==> src/rtl/csr_access_responder.sv <==
// Machine-mode CSR responder: two-cycle READ/MODIFY servicing of CSR requests
// plus trap-entry and MRET commits to mstatus/mepc/mcause/mtval.
module csr_access_responder #(
   parameter int unsigned     XLEN        = 64,
   parameter logic [XLEN-1:0] HART_ID     = '0,
   parameter logic [XLEN-1:0] MISA_VALUE  = 64'h8000_0000_0014_1101,
   parameter logic [XLEN-1:0] MTVEC_RESET = '0
) (
   input  logic            clock_i,
   input  logic            reset_ni,
   input  logic            csr_req_valid_i,
   output logic            csr_req_ready_o,
   input  logic [1:0]      csr_op_i,
   input  logic [11:0]     csr_addr_i,
   input  logic [XLEN-1:0] csr_wdata_i,
   output logic            csr_rsp_valid_o,
   output logic [XLEN-1:0] csr_rdata_o,
   output logic            csr_illegal_o,
   input  logic            trap_i,
   input  logic [XLEN-1:0] trap_pc_i,
   input  logic [XLEN-1:0] trap_cause_i,
   input  logic [XLEN-1:0] trap_tval_i,
   input  logic            mret_i,
   output logic            event_ack_o,
   output logic [XLEN-1:0] mtvec_o,
   output logic [XLEN-1:0] mepc_o,
   output logic            mie_o
);

   localparam logic [1:0] OP_READ = 2'b00;
   localparam logic [1:0] OP_RW   = 2'b01;
   localparam logic [1:0] OP_RS   = 2'b10;
   localparam logic [1:0] OP_RC   = 2'b11;

   localparam logic [11:0] ADDR_MSTATUS  = 12'h300;
   localparam logic [11:0] ADDR_MISA     = 12'h301;
   localparam logic [11:0] ADDR_MTVEC    = 12'h305;
   localparam logic [11:0] ADDR_MSCRATCH = 12'h340;
   localparam logic [11:0] ADDR_MEPC     = 12'h341;
   localparam logic [11:0] ADDR_MCAUSE   = 12'h342;
   localparam logic [11:0] ADDR_MTVAL    = 12'h343;
   localparam logic [11:0] ADDR_MHARTID  = 12'hF14;

   localparam int NUM_CSRS = 8;
   localparam logic [11:0] CSR_ADDR [NUM_CSRS] = '{
      ADDR_MSTATUS, ADDR_MISA, ADDR_MTVEC, ADDR_MSCRATCH,
      ADDR_MEPC, ADDR_MCAUSE, ADDR_MTVAL, ADDR_MHARTID
   };
   // Bit i set when CSR_ADDR[i] is read-only (misa, mhartid).
   localparam logic [NUM_CSRS-1:0] CSR_RO = 8'b1000_0010;

   localparam logic [XLEN-1:0] ALIGN_MASK = {{(XLEN-2){1'b1}}, 2'b00};

   typedef enum logic [1:0] {ST_RESET, ST_IDLE, ST_READ, ST_MODIFY} state_t;

   state_t            state_reg, state_next;
   logic [1:0]        op_reg;
   logic [11:0]       addr_reg;
   logic [XLEN-1:0]   wdata_reg;
   logic [XLEN-1:0]   old_reg;
   logic              illegal_reg;
   logic              mie_reg, mpie_reg;
   logic [XLEN-1:0]   mtvec_reg, mscratch_reg, mepc_reg, mcause_reg, mtval_reg;

   logic [NUM_CSRS-1:0] addr_hit;
   logic [XLEN-1:0]     rd_value, mstatus_value, new_value;
   logic                rd_illegal, write_attempt;
   logic                accept, trap_commit, mret_commit, csr_write;

   genvar gi;
   generate
      for (gi = 0; gi < NUM_CSRS; gi++) begin : g_addr_hit
         assign addr_hit[gi] = (addr_reg == CSR_ADDR[gi]);
      end
   endgenerate

   // RS/RC with a zero operand is a pure read, so only a nonzero mask counts as a write.
   assign write_attempt = (op_reg == OP_RW) || ((op_reg == OP_RS || op_reg == OP_RC) && (wdata_reg != '0));
   assign rd_illegal    = (addr_hit == '0) || (((addr_hit & CSR_RO) != '0) && write_attempt);

   always_comb begin
      mstatus_value        = '0;
      mstatus_value[12:11] = 2'b11;
      mstatus_value[7]     = mpie_reg;
      mstatus_value[3]     = mie_reg;
   end

   always_comb begin
      rd_value = '0;
      case (addr_reg)
         ADDR_MSTATUS:  rd_value = mstatus_value;
         ADDR_MISA:     rd_value = MISA_VALUE;
         ADDR_MTVEC:    rd_value = mtvec_reg;
         ADDR_MSCRATCH: rd_value = mscratch_reg;
         ADDR_MEPC:     rd_value = mepc_reg;
         ADDR_MCAUSE:   rd_value = mcause_reg;
         ADDR_MTVAL:    rd_value = mtval_reg;
         ADDR_MHARTID:  rd_value = HART_ID;
         default:       rd_value = '0;
      endcase
   end

   always_comb begin
      new_value = wdata_reg;
      case (op_reg)
         OP_RS:   new_value = old_reg | wdata_reg;
         OP_RC:   new_value = old_reg & ~wdata_reg;
         default: new_value = wdata_reg;
      endcase
   end

   always_comb begin
      state_next      = state_reg;
      csr_req_ready_o = 1'b0;
      csr_rsp_valid_o = 1'b0;
      event_ack_o     = 1'b0;
      case (state_reg)
         ST_RESET: state_next = ST_IDLE;
         ST_IDLE: begin
            csr_req_ready_o = !trap_i && !mret_i;
            event_ack_o     = trap_i || mret_i;
            if (csr_req_valid_i && csr_req_ready_o) begin
               state_next = ST_READ;
            end
         end
         ST_READ:  state_next = ST_MODIFY;
         ST_MODIFY: begin
            csr_rsp_valid_o = 1'b1;
            state_next      = ST_IDLE;
         end
         default:  state_next = ST_RESET;
      endcase
   end

   assign accept      = csr_req_valid_i && csr_req_ready_o;
   assign trap_commit = (state_reg == ST_IDLE) && trap_i;
   assign mret_commit = (state_reg == ST_IDLE) && !trap_i && mret_i;
   assign csr_write   = (state_reg == ST_MODIFY) && !illegal_reg && (op_reg != OP_READ);

   assign csr_rdata_o   = csr_rsp_valid_o ? old_reg : '0;
   assign csr_illegal_o = csr_rsp_valid_o && illegal_reg;
   assign mtvec_o       = mtvec_reg;
   assign mepc_o        = mepc_reg;
   assign mie_o         = mie_reg;

   always_ff @(posedge clock_i or negedge reset_ni) begin
      if (!reset_ni) begin
         state_reg    <= ST_RESET;
         op_reg       <= OP_READ;
         addr_reg     <= '0;
         wdata_reg    <= '0;
         old_reg      <= '0;
         illegal_reg  <= 1'b0;
         mie_reg      <= 1'b0;
         mpie_reg     <= 1'b0;
         mtvec_reg    <= MTVEC_RESET & ALIGN_MASK;
         mscratch_reg <= '0;
         mepc_reg     <= '0;
         mcause_reg   <= '0;
         mtval_reg    <= '0;
      end else begin
         state_reg <= state_next;
         if (accept) begin
            op_reg    <= csr_op_i;
            addr_reg  <= csr_addr_i;
            wdata_reg <= csr_wdata_i;
         end
         // Illegal requests answer with zero data, so capture zero up front.
         if (state_reg == ST_READ) begin
            old_reg     <= rd_illegal ? '0 : rd_value;
            illegal_reg <= rd_illegal;
         end
         if (trap_commit) begin
            mepc_reg   <= trap_pc_i & ALIGN_MASK;
            mcause_reg <= trap_cause_i;
            mtval_reg  <= trap_tval_i;
            mpie_reg   <= mie_reg;
            mie_reg    <= 1'b0;
         end else if (mret_commit) begin
            mie_reg  <= mpie_reg;
            mpie_reg <= 1'b1;
         end else if (csr_write) begin
            case (addr_reg)
               ADDR_MSTATUS: begin
                  mie_reg  <= new_value[3];
                  mpie_reg <= new_value[7];
               end
               ADDR_MTVEC:    mtvec_reg    <= new_value & ALIGN_MASK;
               ADDR_MSCRATCH: mscratch_reg <= new_value;
               ADDR_MEPC:     mepc_reg     <= new_value & ALIGN_MASK;
               ADDR_MCAUSE:   mcause_reg   <= new_value;
               ADDR_MTVAL:    mtval_reg    <= new_value;
               default: ;
            endcase
         end
      end
   end

endmodule
==> config.mk <==
export PLATFORM = ihp-sg13g2
export DESIGN_NAME = csr_access_responder
export DESIGN_NICKNAME = d
export VERILOG_FILES = /design/src/rtl/csr_access_responder.sv
export SDC_FILE = /design/constraint.sdc
export NUM_CORES = 1
export LEC_CHECK = 0
export BUFFER_PORTS_ARGS = -buffer_cell sg13g2_buf_2
export CAP_MARGIN = 10
export CORE_ASPECT_RATIO = 0.9
export CORE_MARGIN = 18
export CORE_UTILIZATION = 51
export DETAILED_ROUTE_END_ITERATION = 8
export HOLD_SLACK_MARGIN = 0.05
export PLACE_DENSITY = 0.79
export SETUP_SLACK_MARGIN = 0.1
export SLEW_MARGIN = 15
export SYNTH_ARGS = -nofsm -noshare
export SYNTH_HDL_FRONTEND = slang
export SYNTH_SLANG_ARGS = --single-unit
==> constraint.sdc <==
create_clock -name clock_i -period 1.61 [get_ports clock_i]
set_clock_uncertainty 0.2 [all_clocks]
set_input_delay 0 -clock clock_i [delete_from_list [all_inputs] [get_ports clock_i]]
set_output_delay 0 -clock clock_i [all_outputs]
set_load 0.02 [all_outputs]
==> results of run 1 <==
==> metal layers <==
layer   share of wire (%)  vias up
Metal5               0.51        -
Metal4                 17      115
Metal3                 37     3075
Metal2                 45    13900
Metal1                  -    11500
==> repair_timing <==
action	in CTS	in global routing
pin swaps	129	97
setup buffers	39	72
hold endpoints to repair	338	1
setup endpoints to repair	440	519
resized for setup	292	221
hold buffers	456	1
==> worst register-to-register path, stage by stage, from the launching register on <==
cell and delay, ns:
dfrbpq_2 0.18, or4_1 0.25, buf_2 0.12, buf_1 0.09
nor3_2 0.20, nand2_1 0.20, a221oi_1 0.29, buf_1 0.14
buf_1 0.08, buf_1 0.07, a21o_1 0.11, a21oi_2 0.04
==> power groups by stage <==
stage	registers (mW)	clock network [mW]	logic, mW
after global routing	18.3	11.5	6.63
final	18.3	11.3	6.36
after floorplan	18.1	0	2.57
after CTS	18.1	10.9	5.49
after detailed placement	18.2	0	4.48
after global placement	18.1	0	4.35
==> cell families (layout without fill, tap and decap cells) <==
logic type	after synthesis	after routing
simple gates	778	778
compound gates	723	723
flops	463	463
buf+inv	272	1634
mux	196	196
other cells	1	4
==> area by class of cell <==
class	instances	area [sq um]	area share, %
Timing Repair Buffer	1543	23400	34.6
Sequential cell	463	22700	33.5
Multi-Input combinational cell	1697	17900	26.4
Clock buffer	81	3670	5.42
Inverter	9	63.5	0.0937
Tie cell	4	29.0	0.0428
Clock inverter	1	5.44	0.00803
==> stage by stage <==
stage	cells	hold WS [ns]
6_report	3798	0.0818
3_5_place_dp	3148	-0.0327
5_1_grt	3798	0.0645
3_3_place_gp	3145	-0.0400
2_1_floorplan	2436	-0.158
4_1_cts	3725	0.0502
==> layout by cell type, fill, tap and decap left out, types with 6 or more instances in the layout <==
cell type      Yosys  routed
buf_4             21      19
o21ai_1          327     327
a21oi_1          203     193
mux2_1           193     193
buf_2             51     553
inv_1              9       8
nor4_1            18      13
nand3_1           61      61
buf_1            154     271
buf_8             30     106
a21o_1            68      68
nor2_2            56      65
a22oi_1           66      66
and2_1            75      70
dfrbpq_1         463     452
nor4_2             1       6
a21oi_2           56      66
nand2_1          449     291
nand2_2            0     158
buf_16             7     218
dfrbpq_2           0      11
nor2_1            87      78
dlygate4sd3_1      0     457
==> how the worst max path moves through the flow <==
| stage | end | cells after the start | slack, ns |
|---|---|---|---|
| finish | old_reg[63] | 11 | -0.47 |
| detailed placement | old_reg[18] | 7 | -0.44 |
| floorplan | mcause_reg[7] | 11 | 0.0003 |
| global route | old_reg[63] | 11 | -0.50 |
| global placement | old_reg[20] | 7 | -0.49 |
| CTS | old_reg[18] | 7 | -0.19 |
==> metrics.md, run 1 <==
| Metric | Value |
|---|---|
| Status | complete, but fails checks |
| Slew at the pin closest to its max-slew limit | 0.349 ns |
| Synthesized area per cell | approximately 18 sq um |
| Top-count cell post-synth | dfrbpq_1 |
| Initial antenna violation count | 0 |
| Static Leak | 1870 nW |
| First-pass GRT wire length | approximately 230 mm |
| Synth Warn # | 1 |
| Worst hold endpoint | mepc_o[26] |
| Switching Fraction | between 20% and 30% |
| TritonRoute pass-1 iters | 5 |
| Overall Global Routing Usage | 18.7% |
| Post-synthesis xor/xnor area fraction | 0% |
| GR peak layer | Metal2 |
| Nets | 4,068 |
| Worst EP required | between 1.5 and 2 ns |
| Taps Inserted | 0 |
| R2R Setup Slk | -0.47 ns |
| Share of layout cells above drive strength 1 | ~32% |
| P_int | between 20 and 30 mW |
| Synth top area share | 53.0% |
| Area grow syn2layout | 58.5% |
| Seq/Total Area, Yosys | between 50% and 60% |
| CTS Sinks | roughly 460 |
| Peak Freq | 0.481 GHz |
| Post-synth top area cell | dfrbpq_1 |
| Synthesized instance count | 2,433 |
| Max-fanout violation count | 1 |
| Clock Tree Buf Depth | 3 |
| Period minus WS final | roughly 2.1 ns |
| HP Start | trap_pc_i[26] |
| Clock Pin Slew Worst Setup and Hold Paths | 0.03 ns |
| Compound-Gate Fraction of Synth Area | between 10% and 20% |
| Max Cap Violations | 0 |
| Metal3 wire len | 64.4 mm |
| Vias in the first global route | 26,100 |
| Metal4 Resource Use GR | under 10% |
| Violated checks | max-fanout violations, negative setup slack |
| Max VDD drop | 14.9 mV |
| Metal3 GRT Util | 25.3% |
| Starting DRT DRC Count | around 3,500 |
| Main combinational cell family by area after synthesis | compound AO/OA/AOI/OAI gates |
| Post-synthesis simple-gate area fraction | 14.7% |
| Routed Wire Length | 173 mm |
| Clock Latency Late Sink | 0.33 ns |
| Row cnt | 72 |
| Main synth FF type | dfrbpq_1 |
| Combinational Power Share | between 10% and 20% |
| Pin count of the biggest net entering global routing | 17 |
| Worst Path Buf+Inv | 5 |
| FF-to-FF path depth | 11 |
| Synth Register Bits | between 400 and 500 |
| Post-layout util | 81.7% |
| WS Path Type | reg2reg |
| Tightest Hold Check Type | in2reg |
| DP Wirelength | 95.6 mm |
| Flop pwr share | roughly half |
| Avg WL per Cell | 45.6 um |
| Worst Setup Slack, final | -0.468 ns |
| Die area | between 0.1 and 0.15 sq mm |
| Via count | 28,600 |
| Setup violators final | 456 |
| CTS tree | done |
| Cts bufs inserted | 75 |
| Critical Path Max Stage Delay | about 0.29 ns |
| Fill cells | 2,300 |
| Pwr dens | between 500 and 600 mW/mm^2 |
| Worst rel slew slack | 86.1% |
| Fin crit share | 129% |
| Final Cell Area | between 0.06 and 0.07 sq mm |
| Clk pwr share | between 30% and 40% |
| Initial Utilization | 51.6% |
| DR DRC count | 0 |
| Hold path cells | 4 |
| Cell variety after synth | 33 |
| Grt total ovfl | 0 |
| Metal2 Wirelength | 78.4 mm |
| Antenna-violating nets left | 0 |
| Crit end category | register |
| Core box area | 0.0830 sq mm |
| CP max FO | 3 |
| Critical Path Source | addr_reg[4] |
| I/O Pins | 472 |
| Via density per instance | 7.53 |
| Start of the worst register-to-register path | addr_reg[4] |
| Worst setup SP type | register |
| RSZ-0062 raised after global routing | yes |
| Post-Place Setup Slack | -0.437 ns |
| CP dominant cell by count | buf_1 |
| Die Y | slightly above 300 um |
| H-tree levels | 4 |
| Root Driver | buf_16 |
| Metal4 Wirelength | a little under 30 mm |
| Critical path's slowest cell | a221oi_1 |
| DP Area | 0.0503 sq mm |
| Antenna cells | 0 |
| Final TNS setup | -79.02 ns |
| FF-to-FF End | old_reg[63] |
| Tot Pwr | 35.9 mW |
| RD Place Congestion | 0.578 |
| Metal2 usage | 46.4% |
| Input/output buffers | 465 |
| Largest delay share family, worst path | simple AND/OR/NAND/NOR gates |
| Die Wd | 341 um |
| Top cells by area, synth | dfrbpq_1, mux2_1, nand2_1 |
| Psw | 8.32 mW |
| Final Max Tran Viols | 0 |
| CP cell instances | or4_1 > buf_2 > buf_1 > nor3_2 > nand2_1 > a221oi_1 > buf_1 > buf_1 > buf_1 > a21o_1 > a21oi_2 |
| Final Hold Vio Count | 0 |
| Mux share of post-synthesis cell area | around 8.5% |
| Post-Synthesis Cell Area | ~0.043 sq mm |
| Worst Path Arrival | 2.07 ns |
| Post-synth top cells | dfrbpq_1, nand2_1, o21ai_1 |
Power figures use the tool's default switching activity.
==> run 2: changes to the inputs <==
- ABC_AREA: default -> 1
==> metrics.md, run 2 <==
| Metric | Value |
|---|---|
| Root Driver | buf_16 |
| Final non-filler cell total | 3,653 |
| Row cnt | 72 |
| TritonRoute pass-1 iters | 5 |
| Static Leak | 2030 nW |
| Cell variety after synth | 29 |
| Starting DRT DRC Count | between 2,000 and 3,000 |
| Die Wd | 340 um |
| Worst EP required | 1.60 ns |
| CTS Sinks | about 460 |
| Post-synth top area cell | dfrbpq_1 |
| Top cells by area, synth | dfrbpq_1, mux2_1, a21oi_1 |
| Nets | 3,923 |
| Worst Path Arrival | 1.89 ns |
| Max-fanout violation count | 1 |
| Pwr dens | just over 600 mW/mm^2 |
| Post-synth top cells | dfrbpq_1, mux2_1, a21oi_1 |
| Post-layout util | 75.1% |
| Seq/Total Area, Yosys | 53.6% |
| Post-Synthesis Cell Area | 0.0423 sq mm |
| WS Path Type | reg2reg |
| Critical path's slowest cell | dfrbpq_2 |
| Avg WL per Cell | 41.1 um |
| Status | complete, but fails checks |
| Die Y | just over 300 um |
| Peak Freq | 0.526 GHz |
| Initial Utilization | 51.3% |
| CTS tree | done |
| Initial antenna violation count | 0 |
| H-tree levels | 4 |
| Pin count of the biggest net entering global routing | 17 |
| Slew at the pin closest to its max-slew limit | roughly 0.31 ns |
| Final TNS setup | -43.14 ns |
| RSZ-0062 raised after global routing | yes |
| Area grow syn2layout | 46.4% |
| Main synth FF type | dfrbpq_1 |
| Commonest non-fill, non-tap cell in the layout | buf_2 |
| Via count | roughly 25,000 |
| Vias in the first global route | 24,000 |
| CP cell instances | nand2_2 > buf_1 > inv_2 > nand3_1 > buf_1 > buf_1 > buf_1 > nor2_2 > nor2_1 > nand2_1 > nor2_2 > nor2_2 > buf_2 > nand3_1 > nand2_1 |
| Fill cells | between 2,000 and 3,000 |
| Antenna-violating nets left | 0 |
| Final Hold Vio Count | 0 |
| Antenna cells | 0 |
| Max VDD drop | around 11 mV |
| Worst setup SP type | register |
| Clock Pin Slew Worst Setup and Hold Paths | 0.03 ns |
| Synthesized instance count | 2,372 |
| First-pass GRT wire length | 202 mm |
| Crit end category | register |
| Most frequent cells in the layout | buf_2, dfrbpq_1, dlygate4sd3_1 |
| Synthesized area per cell | 17.8 sq um |
| CP dominant cell by count | buf_1 |
| Overall Global Routing Usage | 16.9% |
| WHS | 0.107 ns |
| Fin crit share | 118% |
| Via density per instance | 6.98 |
| CP max FO | 4 |
| Tightest Hold Check Type | reg2reg |
| Clock Latency Late Sink | 0.32 ns |
| I/O Pins | 472 |
| Grt total ovfl | 0 |
| Input/output buffers | 465 |
| Taps Inserted | 0 |
| Synth Warn # | 1 |
| Share of layout cells above drive strength 1 | between 20% and 30% |
| DR DRC count | 0 |
| Violated checks | max-fanout violations, negative setup slack |
| Core box area | ~0.082 sq mm |
| Placed insts | about 3,100 |
| Synth top area share | 53.6% |
| Period minus WS final | 1.90 ns |
| Top-count cell post-synth | dfrbpq_1 |
| Worst Setup Slack, final | -0.292 ns |
| Setup violators final | 368 |
| Routed Wire Length | 150 mm |
| Max Cap Violations | 0 |
| Synth Register Bits | 463 |
| DP Wirelength | 91.1 mm |
| Worst rel slew slack | 87.5% |
| Die area | 0.105 sq mm |
| Critical Path Max Stage Delay | 0.19 ns |
| Cts bufs inserted | 75 |
| RD Place Congestion | just over 0.6 |
| Final Max Tran Viols | 0 |
| Clock Tree Buf Depth | 3 |
[run 2: changes by cell type after synthesis, sizes merged, moves of 19 or more]
cell,previous run,this run
buf,263,161
o21ai,327,240
a21o,68,1
nor2b,6,58
nor4,19,0
mux2,193,335
inv,9,259
nand2,449,225
nor2,143,190
and2,75,28
[run 2: what timing repair did]
item | in CTS | in global routing
setup endpoints to repair | 419 | 489
setup buffers | 46 | 51
gates resized for setup | 149 | 187
pin swaps | 21 | 40
hold endpoints to repair | 328 | 0
hold buffers | 350 | 0
[run 2: cells by family after synthesis]
kind of cell / synth area share (%)
AOI/OAI and AO/OA: 12.8
and+or+nand+nor: 10.7
DFF: 53.6
buffers and inverters: 8.39
muxes: 14.4
other: 0.0172
[run 2: routing by layer]
| layer | global-route usage, % | routed length, um | vias up |
|---|---|---|---|
| Metal1 | - | - | 10900 |
| Metal2 | 41.8 | 69800 | 12300 |
| Metal3 | 24.7 | 60800 | 2194 |
| Metal4 | 3.49 | 19400 | 50 |
| Metal5 | 0 | 187 | - |
[run 2: final cells by class]
type / instances / area (sq um) / share of cell area (%)
sequential: 463 / 22700 / 36.7
multi-input combinational: 1488 / 16400 / 26.6
clock buffer: 81 / 3670 / 5.93
clock inverter: 1 / 5.44 / 0.00879
timing repair buffer: 1357 / 17600 / 28.5
inverter: 259 / 1440 / 2.33
tie: 4 / 29.0 / 0.0469
[run 2: through the flow]
step	cell area (sq um)	setup slack (ns)	power, mW
floorplan	42300	0.119	22.3
global placement	49200	-0.0829	24.6
detailed placement	49200	-0.125	24.9
CTS	60100	0.00121	36.5
global route	61900	-0.348	38.4
finish	61900	-0.292	37.7
[run 2: final timing paths]
kind                                     from             to  slack [ns]  cells after the start
worst min-delay path            mtval_reg[62]  mtval_reg[62]        0.11                      2
worst max register to register    addr_reg[9]    old_reg[18]       -0.29                     15
worst min register to register  mtval_reg[62]  mtval_reg[62]        0.11                      2
min in group asynchronous            reset_ni  wdata_reg[25]        0.18                      2
max in group asynchronous            reset_ni     mepc_o[31]        0.17                      6
worst max-delay path              addr_reg[9]    old_reg[18]       -0.29                     15
[run 2: worst max-delay path, delay by kind of cell (launching register included)]
family	cells	cell delay, ns
DFF	1	0.19
and+or+nand+nor	9	0.87
buffers and inverters	6	0.52
[run 2: power by group]
group / switching, mW / internal (mW) / total [mW]
logic: 3.50 / 3.17 / 6.67
registers: 1.38 / 18.5 / 19.9
clock network: 3.80 / 7.31 / 11.1
total: 8.68 / 29.0 / 37.7
==> run 3: changes to the inputs <==
- CAP_MARGIN: 10 -> 20
- CORE_MARGIN: 18 -> default
- SETUP_SLACK_MARGIN: 0.1 -> 0.15
==> metrics.md, run 3 (synthesis gave the netlist of run 2 again) <==
| Metric | Value |
|---|---|
| Tightest Hold Check Type | in2reg |
| Row cnt | 71 |
| Critical path depth in cells | 9 |
| Via density per instance | 7.18 |
| DP Wirelength | 91.4 mm |
| Critical path's slowest cell | dfrbpq_2 |
| Max-fanout violation count | 1 |
| Clock Pin Slew Worst Setup and Hold Paths | 0.03 ns |
| Die Y | 308 um |
| I/O Pins | 472 |
| Worst setup SP type | register |
| Crit end category | register |
| Most frequent cells in the layout | buf_2, dfrbpq_1, dlygate4sd3_1 |
| Clock Tree Buf Depth | 3 |
| Setup violators final | 357 |
| Worst EP required | 1.60 ns |
| Final Hold Vio Count | 0 |
| Tot Pwr | between 30 and 40 mW |
| RSZ-0062 raised after global routing | yes |
| Input/output buffers | 465 |
| Vias in the first global route | 24,200 |
| RD Place Congestion | ~0.60 |
| Die Wd | 339 um |
| Area grow syn2layout | 52.8% |
| Placed insts | 3,095 |
| Die area | between 0.1 and 0.15 sq mm |
| Worst Path Buf+Inv | 4 |
| Largest delay share family, worst path | simple AND/OR/NAND/NOR gates |
| Antenna cells | 0 |
| CTS Sinks | 463 |
| Register area | 0.0227 sq mm |
| Peak Freq | 0.532 GHz |
| Initial Utilization | around 52% |
| Violated checks | max-fanout violations, negative setup slack |
| Final TNS setup | -35.22 ns |
| Fill cells | approximately 2,400 |
| H-tree levels | 4 |
| Critical Path Max Stage Delay | 0.21 ns |
| TritonRoute pass-1 iters | 5 |
| Worst Setup Slack, final | -0.268 ns |
| WS Path Type | reg2reg |
| Pin count of the biggest net entering global routing | 17 |
| Commonest non-fill, non-tap cell in the layout | buf_2 |
| Area of the multi-input gates | 0.0168 sq mm |
| Via count | 26,200 |
| Routed Wire Length | 158 mm |
| Taps Inserted | 0 |
| Initial antenna violation count | 0 |
| CP dominant cell by count | buf_8 |
| Hold path cells | 3 |
| CTS tree | done |
| Status | complete, but fails checks |
| Max VDD drop | around 15 mV |
| Final non-filler cell total | 3,658 |
| Clock Latency Late Sink | 0.32 ns |
| Worst Path Arrival | approximately 1.9 ns |
| Max Cap Violations | 0 |
| DR DRC count | 0 |
| Fin crit share | 117% |
| Avg WL per Cell | 43.2 um |
| CP cell instances | nand2_2 > nor3_2 > nand3_1 > o21ai_1 > buf_1 > buf_8 > buf_8 > buf_8 > mux2_1 |
| Worst rel slew slack | 85.6% |
| Cts bufs inserted | 75 |
| Nets | 3,928 |
| Starting DRT DRC Count | roughly 2,700 |
| Overall Global Routing Usage | 17.1% |
| Slew at the pin closest to its max-slew limit | 0.362 ns |
| Pwr dens | between 500 and 600 mW/mm^2 |
| Period minus WS final | 1.88 ns |
| CP max FO | 8 |
| Root Driver | buf_16 |
| Antenna-violating nets left | 0 |
| Share of layout cells above drive strength 1 | between 20% and 30% |
| Core box area | roughly 0.081 sq mm |
| FF-to-FF path depth | 9 |
| Final Max Tran Viols | 0 |
| First-pass GRT wire length | 203 mm |
| Grt total ovfl | 0 |
| Static Leak | 1900 nW |
## run 3: cell types whose count changed in the layout (fill, tap and decap cells not counted), sizes merged
cell	delta
dlygate4sd3	-3
buf	+8
## run 3: worst min-delay path, cell delays in order
cell           delay [ns]
dlygate4sd3_1        0.35
buf_2                0.09
mux2_1               0.10
## run 3: layout make-up
| type | instances | share of cell area (%) |
|---|---|---|
| repair buffers | 1362 | 30.9 |
| inverters | 259 | 2.30 |
| clock buffers | 81 | 5.68 |
| multi-input cells | 1488 | 26.0 |
| clock inverters | 1 | 0.00842 |
| tie cells | 4 | 0.0449 |
| flip-flops and latches | 463 | 35.1 |
## run 3: worst paths after layout
path / start / to / slack [ns]
max: addr_reg[9] / mtval_reg[0] / -0.27
min: csr_wdata_i[29] / wdata_reg[29] / 0.09
max reg2reg: addr_reg[9] / mtval_reg[0] / -0.27
min reg2reg: mcause_reg[20] / mcause_reg[20] / 0.11
max in group asynchronous: reset_ni / mcause_reg[39] / 0.33
min in group asynchronous: reset_ni / mcause_reg[52] / 0.18
## run 3: layer usage
| layer | wire length [um] | part of all wire [%] | up-vias | track usage (%) |
|---|---|---|---|---|
| Metal1 | - | - | 10900 | - |
| Metal2 | 73100 | 46 | 12700 | 42.2 |
| Metal3 | 61600 | 39 | 2540 | 24.9 |
| Metal4 | 23000 | 15 | 77 | 3.42 |
| Metal5 | 494 | 0.31 | - | 0.123 |
## run 3: where the power goes
part           switching [mW]  internal [mW]  total (mW)
Combinational            3.66           3.28        6.94
Sequential               1.38           18.5        19.9
Clock                    3.83           7.31        11.1
Total                    8.87           29.1        38.0
## run 3: through the flow
stage               worst slack (ns)  area, sq um  hold WS (ns)  util, %
floorplan                      0.135        42400        -0.103        -
global placement             -0.0503        48900       -0.0234     60.2
detailed placement            -0.112        48900       -0.0161     60.2
CTS                           0.0138        60900        0.0505     74.9
global route                  -0.262        64700        0.0282     79.5
finish                        -0.268        64700        0.0868     79.5
## run 3: timing repair
action | in CTS | in global routing
setup endpoints to repair | 504 | 485
endpoints found under the hold margin | 327 | 0
resized for setup | 284 | 332
setup buffers | 59 | 75
pin swaps | 76 | 68
hold buffers | 347 | 0
